===== src/rtl/pwm_capture.sv =====
// PWM capture: measures period and high time of an asynchronous PWM input in clk cycles.
// Optional glitch filter after the synchroniser is enabled by defining PWM_GLITCH_FILTER_EN.
module pwm_capture #(
    parameter int CNT_BITS    = 16,
    parameter int SYNC_STAGES = 2,
    parameter int FILT_LEN    = 3
) (
    input  logic                clk,
    input  logic                reset,
    input  logic                en,
    input  logic                pwm_in,
    output logic [CNT_BITS-1:0] period,
    output logic [CNT_BITS-1:0] high_time,
    output logic                meas_valid,
    output logic                timeout,
    output logic                stuck_level
);

    if (SYNC_STAGES < 2 || SYNC_STAGES > 4 || FILT_LEN < 2 || FILT_LEN > 15) begin : g_param_check
        $error("pwm_capture: SYNC_STAGES must be 2..4 and FILT_LEN 2..15");
    end

    typedef enum logic [1:0] {
        ST_IDLE,
        ST_HIGH,
        ST_LOW
    } state_t;

    // Last count before the counter would reach all-ones; reaching it without a rise is a timeout.
    localparam logic [CNT_BITS-1:0] CNT_LAST = {{(CNT_BITS-1){1'b1}}, 1'b0};
    localparam logic [CNT_BITS-1:0] CNT_ONE  = {{(CNT_BITS-1){1'b0}}, 1'b1};

    logic [SYNC_STAGES-1:0] r_sync;
    logic                   w_s;
    logic                   w_lvl;
    logic                   r_lvl_d;
    logic                   w_rise;
    logic                   w_fall;
    state_t                 r_state;
    logic [CNT_BITS-1:0]    r_pcnt;
    logic [CNT_BITS-1:0]    r_hcnt;

    always_ff @(posedge clk) begin
        if (reset) begin
            r_sync <= '0;
        end else begin
            r_sync <= {r_sync[SYNC_STAGES-2:0], pwm_in};
        end
    end

    assign w_s = r_sync[SYNC_STAGES-1];

`ifdef PWM_GLITCH_FILTER_EN
    logic [FILT_LEN-2:0] r_filt_hist;
    logic [FILT_LEN-1:0] w_filt_win;
    logic                r_filt;

    assign w_filt_win = {r_filt_hist, w_s};

    // Level only moves once FILT_LEN consecutive samples agree; shorter pulses are absorbed.
    always_ff @(posedge clk) begin
        if (reset) begin
            r_filt_hist <= '0;
            r_filt      <= 1'b0;
        end else begin
            r_filt_hist <= w_filt_win[FILT_LEN-2:0];
            if (&w_filt_win) begin
                r_filt <= 1'b1;
            end else if (~|w_filt_win) begin
                r_filt <= 1'b0;
            end
        end
    end

    assign w_lvl = r_filt;
`else
    assign w_lvl = w_s;
`endif

    always_ff @(posedge clk) begin
        if (reset) begin
            r_lvl_d <= 1'b0;
        end else begin
            r_lvl_d <= w_lvl;
        end
    end

    assign w_rise = w_lvl & ~r_lvl_d;
    assign w_fall = ~w_lvl & r_lvl_d;

    always_ff @(posedge clk) begin
        if (reset) begin
            r_state     <= ST_IDLE;
            r_pcnt      <= '0;
            r_hcnt      <= '0;
            period      <= '0;
            high_time   <= '0;
            meas_valid  <= 1'b0;
            timeout     <= 1'b0;
            stuck_level <= 1'b0;
        end else begin
            meas_valid <= 1'b0;
            if (!en) begin
                r_state <= ST_IDLE;
                r_pcnt  <= '0;
                r_hcnt  <= '0;
            end else begin
                case (r_state)
                    ST_IDLE: begin
                        if (w_rise) begin
                            r_state <= ST_HIGH;
                            r_pcnt  <= CNT_ONE;
                            r_hcnt  <= CNT_ONE;
                        end
                    end
                    ST_HIGH: begin
                        if (r_pcnt == CNT_LAST) begin
                            timeout     <= 1'b1;
                            stuck_level <= w_lvl;
                            r_state     <= ST_IDLE;
                            r_pcnt      <= '0;
                            r_hcnt      <= '0;
                        end else begin
                            r_pcnt <= r_pcnt + CNT_ONE;
                            if (w_fall) begin
                                r_state <= ST_LOW;
                            end else begin
                                r_hcnt <= r_hcnt + CNT_ONE;
                            end
                        end
                    end
                    ST_LOW: begin
                        // A rise on the final count still closes the period rather than timing out.
                        if (w_rise) begin
                            period     <= r_pcnt;
                            high_time  <= r_hcnt;
                            meas_valid <= 1'b1;
                            timeout    <= 1'b0;
                            r_state    <= ST_HIGH;
                            r_pcnt     <= CNT_ONE;
                            r_hcnt     <= CNT_ONE;
                        end else if (r_pcnt == CNT_LAST) begin
                            timeout     <= 1'b1;
                            stuck_level <= w_lvl;
                            r_state     <= ST_IDLE;
                            r_pcnt      <= '0;
                            r_hcnt      <= '0;
                        end else begin
                            r_pcnt <= r_pcnt + CNT_ONE;
                        end
                    end
                    default: begin
                        r_state <= ST_IDLE;
                        r_pcnt  <= '0;
                        r_hcnt  <= '0;
                    end
                endcase
            end
        end
    end

endmodule

===== config.mk =====
export PLATFORM = ihp-sg13g2
export DESIGN_NAME = pwm_capture
export DESIGN_NICKNAME = d
export VERILOG_FILES = /design/src/rtl/pwm_capture.sv
export SDC_FILE = /design/constraint.sdc
export NUM_CORES = 1
export LEC_CHECK = 0
export BUFFER_PORTS_ARGS = -buffer_cell sg13g2_buf_2
export CORE_AREA = 24 24 150 153
export DETAILED_ROUTE_END_ITERATION = 8
export DIE_AREA = 0 0 174 177
export SYNTH_ARGS = -nofsm -noshare
export SYNTH_HDL_FRONTEND = slang
export SYNTH_SLANG_ARGS = --single-unit

===== constraint.sdc =====
create_clock -name clk -period 2 [get_ports clk]
set_input_delay 0.4 -clock clk [delete_from_list [all_inputs] [get_ports clk]]
set_output_delay 0.4 -clock clk [all_outputs]
set_load 0.03 [all_outputs]

==> summary.txt, run 1 <==
Outcome: finished with violations
Violations in the final reports: fanout limit
Reg-to-reg slack, setup: 0.36 ns
Number of antenna violations at the first check in global routing: 0
Register bit total from synthesis: 72
Launching element type of the critical path: flop
Syn Std Cell Area: 0.00619 mm^2
Detail-routed via count per cell: 5.38
Maximum level of the CTS H-tree: 4
Total wire length after detailed routing: 10,700 um
Total clock sinks: 72
Post-synthesis area per instance: 16.9 um^2
CTS root buffer: buf_4
Post-synthesis to final-layout area growth: 21.1%
Final setup violating endpoints: 0
Power density over cell area: 401 mW/mm^2
Maximum vdd drop: 13.2 mV
Pin count of the biggest net entering global routing: 17
Bufs on Longest Clock Path: 2
Detailed router's first-iteration violation count: 109
Post-CTS Hold Fix Bufs: 0
GR Overflow Total: 0
Number of detailed-routing iterations run before antenna repair: 4
Post-CTS setup repair buffer count: 0
Largest incremental delay on the critical path: 0.24 ns
Routed length on Metal3: 4970 um
Final weighted congestion of routability-driven global placement: 0.496
Maximum clock frequency: 609 MHz
Worst Tran Pin Value: 0.493 ns
Cells after Synth: 366
TritonCTS clock tree: done
Ratio of cells with drive above 1 in the final layout: 11.5%
Top Metal Used: Metal5
Number of gates resized after cts: 0
Period Utilization, post-route: 82.1%
Leakage: 539 nW
Post-synthesis cell type count: 30
Crit path cell chain: nand4_1 -> nor4_2 -> nand4_1 -> and2_1 -> buf_1 -> or4_1 -> a21oi_1
Via count of the first global-routing pass: 2,795
Detailed Place HPWL: 8170 um
Aggregate negative setup slack: 0 ns
Global-route total usage across every layer: 4.91%
Num tapcells: 0
Total of fill cells in the finished design: 934
Effective utilization at floorplan: 39.5%
Routed length per instance: 21.3 um
Required time of the worst setup path: 2.20 ns
Top cell by count, worst path: nand4_1
Total core area: 0.0157 mm^2
Number of routed nets with antenna violations: 0
Wire length of the first global-routing pass: 17,400 um
Commonest register cell after synthesis: dfrbpq_1
Crit-path max FO: 8
Most frequent standard cell in the layout excluding fill and tap cells: nand2_1
Via count: 2,714
Relative slew slack: 80.4%
Clk pin slew, worst setup/hold paths: 0.03 ns
Die area: 0.0308 mm^2
Number of warnings printed during yosys synthesis: 1
Number of hold violations in the final report: 0
Routed wire length on Metal4: 159 um
Count of buffers from port buffering: 38
Source-to-sink clock delay at the later pin of the worst-skew pair: 0.33 ns
I/O pin count: 39
Row count: 33
Path type of the worst min-delay path: in -> reg
CTS buffer count: 17
Final Slew Violations: 0
Top library cells by usage in the layout, fill and taps aside: nand2_1 (79), dfrbpq_1 (72), tiehi (72)
Signal arrival time at the worst endpoint: 1.84 ns
Post-Route Skew: 0.00732 ns
Metal2 layer wirelength in the final routing: 5580 um
Final layout net count: 502
Die W: 174 um
Pins over their fanout limit: 1
Maximum Capacitance Violations: 0
Residual DRC count: 0
Proportion of synthesized chip area in sequential cells: 57.0%
Die height: 177 um
Post-layout min period: 1.64 ns
Critical setup path kind: reg -> reg
Total power after layout: 3.01 mW
Antenna diode count: 0
RSZ-0062 raised after global routing: false
Slowest CP cell: dfrbpq_1
Endpoint type of the worst setup path: flop
-- worst max-delay path, delay by kind of cell, from the launching register on --
family / cells / cell delay [ns]
AOI/OAI and AO/OA: 1 / 0.08
buffers and inverters: 1 / 0.16
DFF: 1 / 0.24
and+or+nand+nor: 5 / 1.03
-- state kept, by name, summed over array words and instances (netlist names) --
signal / count
r_sync: 2
stuck_level: 1
r_state: 2
r_hcnt: 16
meas_valid: 1
timeout: 1
period: 16
r_pcnt: 16
high_time: 16
r_lvl_d: 1
-- synth_stat cells, drive strengths merged (3+ instances only) --
cell     n  share of area [%]
a21oi   53                7.8
and2     5               0.73
and4     4               0.94
buf     21                2.8
dfrbpq  72                 57
inv     10               0.88
nand2   79                9.3
nand2b   4               0.59
nand3   18                2.6
nand4   11                1.9
nor2    22                2.6
nor2b    5               0.73
nor3     6               0.88
o21ai   12                1.8
or2      5               0.73
or3      6                1.2
or4      3               0.70
xnor2    6                1.4
xor2    10                2.3
-- stage by stage --
stage	hold slack (ns)	setup slack [ns]	utilization [%]	instances	area, um^2
2_1_floorplan	0.246	0.399	-	437	6710
3_3_place_gp	0.252	0.429	45.0	479	7060
3_5_place_dp	0.250	0.375	45.0	479	7060
4_1_cts	0.203	0.362	47.8	504	7500
5_1_grt	0.199	0.160	47.8	504	7500
6_report	0.221	0.358	47.8	504	7500
-- routing by layer --
layer	track usage, %	vias up
Metal1	-	1499
Metal4	0	4
Metal3	8.35	33
Metal2	11.7	1178
Metal5	0	-
-- cell type report --
class                           instances  area [um^2]  area share, %
Clock buffer                           17          392           5.23
Timing Repair Buffer                   63          530           7.07
Inverter                               10         54.4          0.726
Tie cell                               72          523           6.97
Clock inverter                          8         43.5          0.581
Multi-Input combinational cell        262         2430           32.4
Sequential cell                        72         3530           47.0
-- logic make-up (layout without fill, tap and decap cells) --
| logic type | Yosys count | after routing | share of synthesized area, % |
|---|---|---|---|
| and+or+nand+nor | 174 | 174 | 24.3 |
| DFF | 72 | 72 | 57.0 |
| AOI/OAI and AO/OA | 70 | 70 | 10.6 |
| buffers and inverters | 31 | 98 | 3.72 |
| xor gates and xnor gates | 16 | 16 | 3.75 |
| muxes | 2 | 2 | 0.586 |
| other | 1 | 72 | 0.117 |
-- report_power, final --
group	switching [mW]	internal, mW	total, mW
registers	0.00254	1.95	1.95
logic	0.0401	0.0107	0.0509
clock network	0.388	0.614	1.00
total	0.431	2.58	3.01
-- worst paths after layout --
check,startpoint,to,cells past startpoint
worst max-delay path,r_pcnt[5],r_hcnt[9],7
worst min-delay path,pwm_in,r_sync[0],2
worst max register to register,r_pcnt[5],r_hcnt[9],7
worst min register to register,r_sync[0],r_sync[1],1
No activity file was read; power rests on OpenSTA's default activity.
==> inputs of run 2 (changes only) <==
--- a/config.mk
+++ b/config.mk
@@ -5,6 +5,7 @@
 export SDC_FILE = /design/constraint.sdc
 export NUM_CORES = 1
 export LEC_CHECK = 0
+export ABC_AREA = 1
 export BUFFER_PORTS_ARGS = -buffer_cell sg13g2_buf_2
 export CORE_AREA = 24 24 150 153
 export DETAILED_ROUTE_END_ITERATION = 8
==> constraint.sdc (replaced) <==
create_clock -name clk -period 1.55 [get_ports clk]
set_input_delay 0.31 -clock clk [delete_from_list [all_inputs] [get_ports clk]]
set_output_delay 0.31 -clock clk [all_outputs]
set_load 0.03 [all_outputs]
==> run 2 against run 1 <==
  * The flow still finishes with violations (fanout limit)
  * Sequential power increased by 29%
  * Final area increased by 1.2%
  * Worst setup slack got worse by 0.22 ns
  * Sequential share of layout area decreased by 0.56 points
  * Total power increased by 30%
  * Cell count increased by 7.1%
  * Hold slack got worse by 0.094 ns
  * Global-route usage decreased by 0.33 points
  * Die area unchanged
  * Core utilization increased by 0.58 points
==> summary.txt, run 2 <==
Outcome: finished with violations
Violations in the final reports: fanout limit
Post-synthesis cell type count: 29 (-3.3%)
Launching element type of the critical path: flop
Aggregate negative setup slack: 0 ns (unchanged)
Launching instance or port of the critical path: r_pcnt[5]
Antenna diode count: 0 (unchanged)
Total core area: 0.0157 mm^2 (unchanged)
Pin count of the biggest net entering global routing: 17 (unchanged)
Power density over cell area: 516 mW/mm^2 (+29%)
Relative slew slack: 91.1% (+11 points)
Number of detailed-routing iterations run before antenna repair: 4 (unchanged)
Via count: 2,713 (-0.037%)
Die height: 177 um (unchanged)
Number of hold violations in the final report: 0 (unchanged)
Number of antenna violations at the first check in global routing: 0 (unchanged)
Total of fill cells in the finished design: 959 (+2.7%)
Kind of cell with the highest combined delay on the critical path: simple AND/OR/NAND/NOR gates
Maximum level of the CTS H-tree: 4 (unchanged)
Effective utilization at floorplan: 39.3% (-0.13 points)
Final worst slack: 0.143 ns (-0.215 ns)
CTS root buffer: buf_4
Endpoint type of the worst setup path: flop
Multiplexer area fraction after synthesis: 0% (-0.59 points)
Worst-case setup slack after placement: 0.139 ns (-0.236 ns)
Die area: 0.0308 mm^2 (unchanged)
Post-synthesis area per instance: 15.8 um^2 (-6.7%)
I/O pin count: 39 (unchanged)
Maximum vdd drop: 10.1 mV (-23%)
Proportion of synthesized chip area in sequential cells: 57.1% (+0.18 points)
Period Utilization, post-route: 90.8% (+8.7 points)
Largest incremental delay on the critical path: 0.23 ns (about the same)
Placed Area: 0.00714 mm^2 (+1.1%)
Register bit total from synthesis: 72 (unchanged)
Die W: 174 um (unchanged)
Top-count cell post-synth: dfrbpq_1
Leakage: 530 nW (-1.7%)
Final layout net count: 538 (+7.2%)
Reg-to-reg slack, setup: 0.14 ns (-0.22 ns)
WP buf/inv: 0 (-1)
Final std cell area, no fill: 0.00759 mm^2 (+1.2%)
Total wire length after detailed routing: 9960 um (-7.3%)
GR Overflow Total: 0 (unchanged)
Area of combinational cells with multiple inputs: 0.00214 mm^2 (-12%)
Worst Tran Pin Value: 0.224 ns (-0.269 ns)
Crit path cell chain: nand2_2 -> nor2_2 -> nand2_1 -> nor2_2 -> nor2b_2 -> nor2_2 -> nand3_1 -> nor3_2 -> nand2_2 -> nor2b_2 -> nor2_1 -> nor3_2
Post-Route Skew: 0.00305 ns (-0.00427 ns)
RSZ-0062 raised after global routing: false
Area occupied by registers: 0.00353 mm^2 (unchanged)
Wire length of the first global-routing pass: 16,400 um (-6.0%)
Combinational family with the most area after synthesis: simple AND/OR/NAND/NOR gates
Post-layout min period: 1.41 ns (-0.235 ns)
Source-to-sink clock delay at the later pin of the worst-skew pair: 0.34 ns (about the same)
Number of warnings printed during yosys synthesis: 1 (unchanged)
Synth area leader: dfrbpq_1
Origin of the critical flop-to-flop path: r_pcnt[5]
Crit-path max FO: 5 (-3)
Top cell by count, worst path: nor2_2
Signal arrival time at the worst endpoint: 1.62 ns (-0.22 ns)
Ratio of cells with drive above 1 in the final layout: 17.2% (+5.7 points)
Row count: 33 (unchanged)
Global-route total usage across every layer: 4.58% (-0.33 points)
Via count of the first global-routing pass: 2,876 (+2.9%)
Pins over their fanout limit: 1 (unchanged)
Maximum Capacitance Violations: 0 (unchanged)
Non-filler cells, final: 540 (+7.1%)
Leading cell types by total area after synthesis: dfrbpq_1 (57%), a21oi_1 (6.9%), inv_1 (5.9%), o21ai_1 (5.9%), nor2_1 (5.3%)
Routed length per instance: 18.4 um (-13%)
CTS buffer count: 17 (unchanged)
Final Slew Violations: 0 (unchanged)
Compound-cell area share of the yosys netlist: 13.8% (+3.2 points)
Post-CTS Hold Fix Bufs: 0 (unchanged)
Final weighted congestion of routability-driven global placement: 0.488 (-1.6%)
Path type of the worst min-delay path: in -> reg
Detailed Place HPWL: 7780 um (-4.7%)
Slowest CP cell: dfrbpq_1
Most frequent standard cell in the layout excluding fill and tap cells: inv_1
Detail-routed via count per cell: 5.02 (-6.7%)
Final core utilization: 48.4% (+0.58 points)
TritonCTS clock tree: done
Maximum clock frequency: 711 MHz (+17%)
Total clock sinks: 72 (unchanged)
Number of routed nets with antenna violations: 0 (unchanged)
Detailed router's first-iteration violation count: 94 (-14%)
Num tapcells: 0 (unchanged)
Syn Std Cell Area: 0.00617 mm^2 (-0.32%)
Cells after Synth: 391 (+6.8%)
Bufs on Longest Clock Path: 2 (unchanged)
Worst min-delay path startpoint: pwm_in
Residual DRC count: 0 (unchanged)
Top cells by instance count after synthesis: dfrbpq_1 (72), inv_1 (67), a21oi_1 (47)
Count of buffers from port buffering: 38 (unchanged)
Post-synth top area share: 57.1% (+0.18 points)
Post-Place Cells: 513 (+7.1%)
Commonest register cell after synthesis: dfrbpq_1
Critical setup path kind: reg -> reg
Top library cells by usage in the layout, fill and taps aside: inv_1 (75), dfrbpq_1 (72), tiehi (72)
Post-synthesis to final-layout area growth: 22.9%
Required time of the worst setup path: 1.76 ns (-0.44 ns)
Clk pin slew, worst setup/hold paths: 0.03 ns (about the same)
Final setup violating endpoints: 0 (unchanged)
Simple-gate share of the synthesized area: 20.5% (-3.7 points)
Post-synthesis share of cell area spent on xor and xnor gates: 0.235% (-3.5 points)
==> run 2: cell types whose count changed in the layout (fill, tap and decap cells not counted), moves of 12 or more <==
cell / change
nand2_1: -59
inv_1: +57
o21ai_1: +28
nor2_1: +23
nor3_1: +18
nand2_2: +12
nand3_1: -12
==> run 2: cell families (layout without fill, tap and decap cells) <==
logic type	Yosys count	after routing
other cells	1	72
compound gates	92	92
xor+xnor	1	1
simple gates	141	141
flops	72	72
buf+inv	84	162
==> run 2: worst paths after layout <==
check,cells past startpoint,end
worst max register to register,12,r_hcnt[13]
worst max-delay path,12,r_hcnt[13]
worst min register to register,1,r_sync[1]
worst min-delay path,2,r_sync[0]
==> run 2: power breakdown <==
part           switching [mW]  internal (mW)  total (mW)
Clock                   0.509          0.793        1.30
Sequential            0.00258           2.52        2.52
Combinational          0.0678         0.0215      0.0894
Total                   0.579           3.33        3.91
==> run 2: layout make-up <==
class                      instances  area share [%]
clock buffer                      17            5.16
clock inverter                     8           0.574
inverter                          70            5.14
multi-input combinational        234            28.1
sequential                        72            46.5
tie                               72            6.89
timing repair buffer              67            7.60
==> run 2: metal layers <==
| metal | up-vias | global-route usage, % | wire length [um] |
|---|---|---|---|
| Metal5 | - | 0 | 0 |
| Metal4 | 0 | 0.0438 | 148 |
| Metal3 | 25 | 7.71 | 4590 |
| Metal2 | 1146 | 10.9 | 5220 |
| Metal1 | 1542 | - | - |
==> run 2: through the flow <==
step | power [mW] | hold WS, ns
after floorplan | 2.61 | 0.243
after global placement | 2.63 | 0.248
after detailed placement | 2.63 | 0.264
after CTS | 3.95 | 0.113
after global routing | 4.04 | 0.0941
final | 3.91 | 0.127
==> run 2: repair_timing <==
action,in CTS,in global routing
setup buffers,0,2
gates resized for setup,0,0
setup endpoints to repair,0,1
==> inputs of run 3 (changes only) <==
--- a/config.mk
+++ b/config.mk
@@ -6,10 +6,11 @@
 export NUM_CORES = 1
 export LEC_CHECK = 0
 export ABC_AREA = 1
-export BUFFER_PORTS_ARGS = -buffer_cell sg13g2_buf_2
 export CORE_AREA = 24 24 150 153
 export DETAILED_ROUTE_END_ITERATION = 8
 export DIE_AREA = 0 0 174 177
+export DONT_BUFFER_PORTS = 1
+export GPL_ROUTABILITY_DRIVEN = 0
 export SYNTH_ARGS = -nofsm -noshare
 export SYNTH_HDL_FRONTEND = slang
 export SYNTH_SLANG_ARGS = --single-unit
==> run 3 against run 2 <==
  * The run still ends with fanout limit unresolved
  * Clock power is essentially flat
  * Count of clock-buffer cells in the layout is the same
  * Sequential share of layout area grew 2.2 points
  * Critical path type unchanged
  * Largest power group unchanged
  * Sequential power is essentially flat
  * Combinational power shrank 2.2%
  * Clock skew is essentially flat
  * Global-route usage grew 0.12 points
==> summary.txt, run 3 (synthesized netlist as in run 2, its figures left out) <==
Outcome: finished with violations
Violations in the final reports: fanout limit
Area of combinational cells with multiple inputs: 0.00214 mm^2 (+0.17%)
Worst Tran Pin Value: 0.279 ns (+0.0556 ns)
Number of antenna violations at the first check in global routing: 0 (unchanged)
Maximum vdd drop: 6.74 mV (-33%)
Maximum level of the CTS H-tree: 4 (unchanged)
Total of fill cells in the finished design: 965 (+0.63%)
Source-to-sink clock delay at the later pin of the worst-skew pair: 0.33 ns (about the same)
Top library cells by usage in the layout, fill and taps aside: inv_1 (75), tiehi (72), dfrbpq_1 (62)
Total core area: 0.0157 mm^2 (unchanged)
Crit-path max FO: 4 (-1)
Clk pin slew, worst setup/hold paths: 0.04 ns (about the same)
Via count of the first global-routing pass: 2,712 (-5.7%)
Period Utilization, post-route: 95.0% (+4.2 points)
Number of routed nets with antenna violations: 0 (unchanged)
Effective utilization at floorplan: 39.3% (unchanged)
TritonCTS clock tree: done
Bufs on Longest Clock Path: 2 (unchanged)
Relative slew slack: 88.9% (-2.2 points)
Die area: 0.0308 mm^2 (unchanged)
Maximum clock frequency: 679 MHz (-4.4%)
Final core utilization: 46.4% (-1.9 points)
Launching element type of the critical path: flop
Critical setup path kind: reg -> reg
CTS buffer count: 17 (unchanged)
Row count: 33 (unchanged)
Total clock sinks: 72 (unchanged)
Maximum Capacitance Violations: 0 (unchanged)
Wire length of the first global-routing pass: 16,700 um (+1.8%)
Most frequent standard cell in the layout excluding fill and tap cells: inv_1
Power density over cell area: 539 mW/mm^2 (+4.4%)
Required time of the worst setup path: 1.76 ns (about the same)
Post-synthesis to final-layout area growth: 18.0%
Path type of the worst min-delay path: in -> reg
Count of buffers from port buffering: 0 (-100%)
Final worst slack: 0.0776 ns (-0.0652 ns)
Num tapcells: 0 (unchanged)
Residual DRC count: 0 (unchanged)
Final layout net count: 504 (-6.3%)
GR Overflow Total: 0 (unchanged)
Final Slew Violations: 0 (unchanged)
Pin count of the biggest net entering global routing: 17 (unchanged)
Post-layout min period: 1.47 ns (+0.0652 ns)
Final setup violating endpoints: 0 (unchanged)
Detail-routed via count per cell: 5.25 (+4.4%)
Leakage: 544 nW (+2.7%)
Pins over their fanout limit: 1 (unchanged)
Detailed Place HPWL: 7890 um (+1.4%)
Number of detailed-routing iterations run before antenna repair: 4 (unchanged)
Signal arrival time at the worst endpoint: 1.68 ns (+0.06 ns)
Ratio of cells with drive above 1 in the final layout: 12.5% (-4.8 points)
Area occupied by registers: 0.00355 mm^2 (+0.51%)
CTS root buffer: buf_4
Die height: 177 um (unchanged)
Total wire length after detailed routing: 10,300 um (+3.4%)
Endpoint type of the worst setup path: flop
Number of hold violations in the final report: 0 (unchanged)
Post-Route Skew: 0.00322 ns (+0.000172 ns)
Worst-case setup slack after placement: 0.127 ns (-0.0126 ns)
Antenna diode count: 0 (unchanged)
Routed length per instance: 20.4 um (+10%)
Aggregate negative setup slack: 0 ns (unchanged)
I/O pin count: 39 (unchanged)
Detailed router's first-iteration violation count: 90 (-4.3%)
Via count: 2,655 (-2.1%)
Global-route total usage across every layer: 4.70% (+0.12 points)
Die W: 174 um (unchanged)
-- run 3: changes by cell type in the layout (fill, tap and decap cells not counted), moves of 2 or more --
cell      previous run  this run
buf_1               23        29
buf_2               42         3
buf_4                3         1
dfrbpq_1            72        62
dfrbpq_2             0        10
-- run 3: worst max-delay path, stage by stage, from the launching register on --
cell and delay (ns):
dfrbpq_1 0.22, nand2_2 0.08, nor2_1 0.07, nand2_1 0.07
nor2_2 0.10, nor2b_2 0.06, nor2_2 0.08, nand3_1 0.12
nor3_2 0.17, nand4_1 0.20, nand2_1 0.06, nand2_1 0.05
nor2b_1 0.06
-- run 3: metal layers --
| metal | track usage (%) | up-vias | routed length [um] |
|---|---|---|---|
| Metal4 | 0.0146 | 4 | 137 |
| Metal3 | 7.73 | 35 | 4700 |
| Metal5 | 0 | - | 32 |
| Metal2 | 11.5 | 1147 | 5430 |
| Metal1 | - | 1469 | - |
-- run 3: through the flow --
stage	cells	area [um^2]	power (mW)	hold slack, ns
after floorplan	462	6690	2.61	0.243
after global placement	471	6750	2.63	0.244
after detailed placement	471	6750	2.63	0.249
after CTS	496	7180	3.95	0.0151
after global routing	506	7290	4.06	0.0353
final	506	7290	3.92	0.0637
-- run 3: report_power, final --
group	internal [mW]	total, mW	switching, mW
clock network	0.793	1.31	0.521
logic	0.0209	0.0874	0.0664
registers	2.52	2.52	0.00259
total	3.33	3.92	0.590
-- run 3: path summary, 6_finish.rpt --
check / startpoint / end / slack [ns] / depth (start not counted)
worst min register to register: r_sync[0] / r_sync[1] / 0.26 / 1
worst max-delay path: r_pcnt[14] / r_hcnt[15] / 0.08 / 12
worst max register to register: r_pcnt[14] / r_hcnt[15] / 0.08 / 12
worst min-delay path: pwm_in / r_sync[0] / 0.06 / 1
-- run 3: area by class of cell --
class	count	share of cell area [%]
inverter	70	5.35
timing repair buffer	33	3.49
clock inverter	8	0.598
sequential	72	48.7
tie	72	7.17
multi-input combinational	234	29.4
clock buffer	17	5.38
-- run 3: what timing repair did --
action / CTS / global route
endpoints found under the setup margin: 0 / 12
resized for setup: 0 / 12
setup buffers: 0 / 9
hold buffers: 0 / 1
hold endpoints to repair: 0 / 5
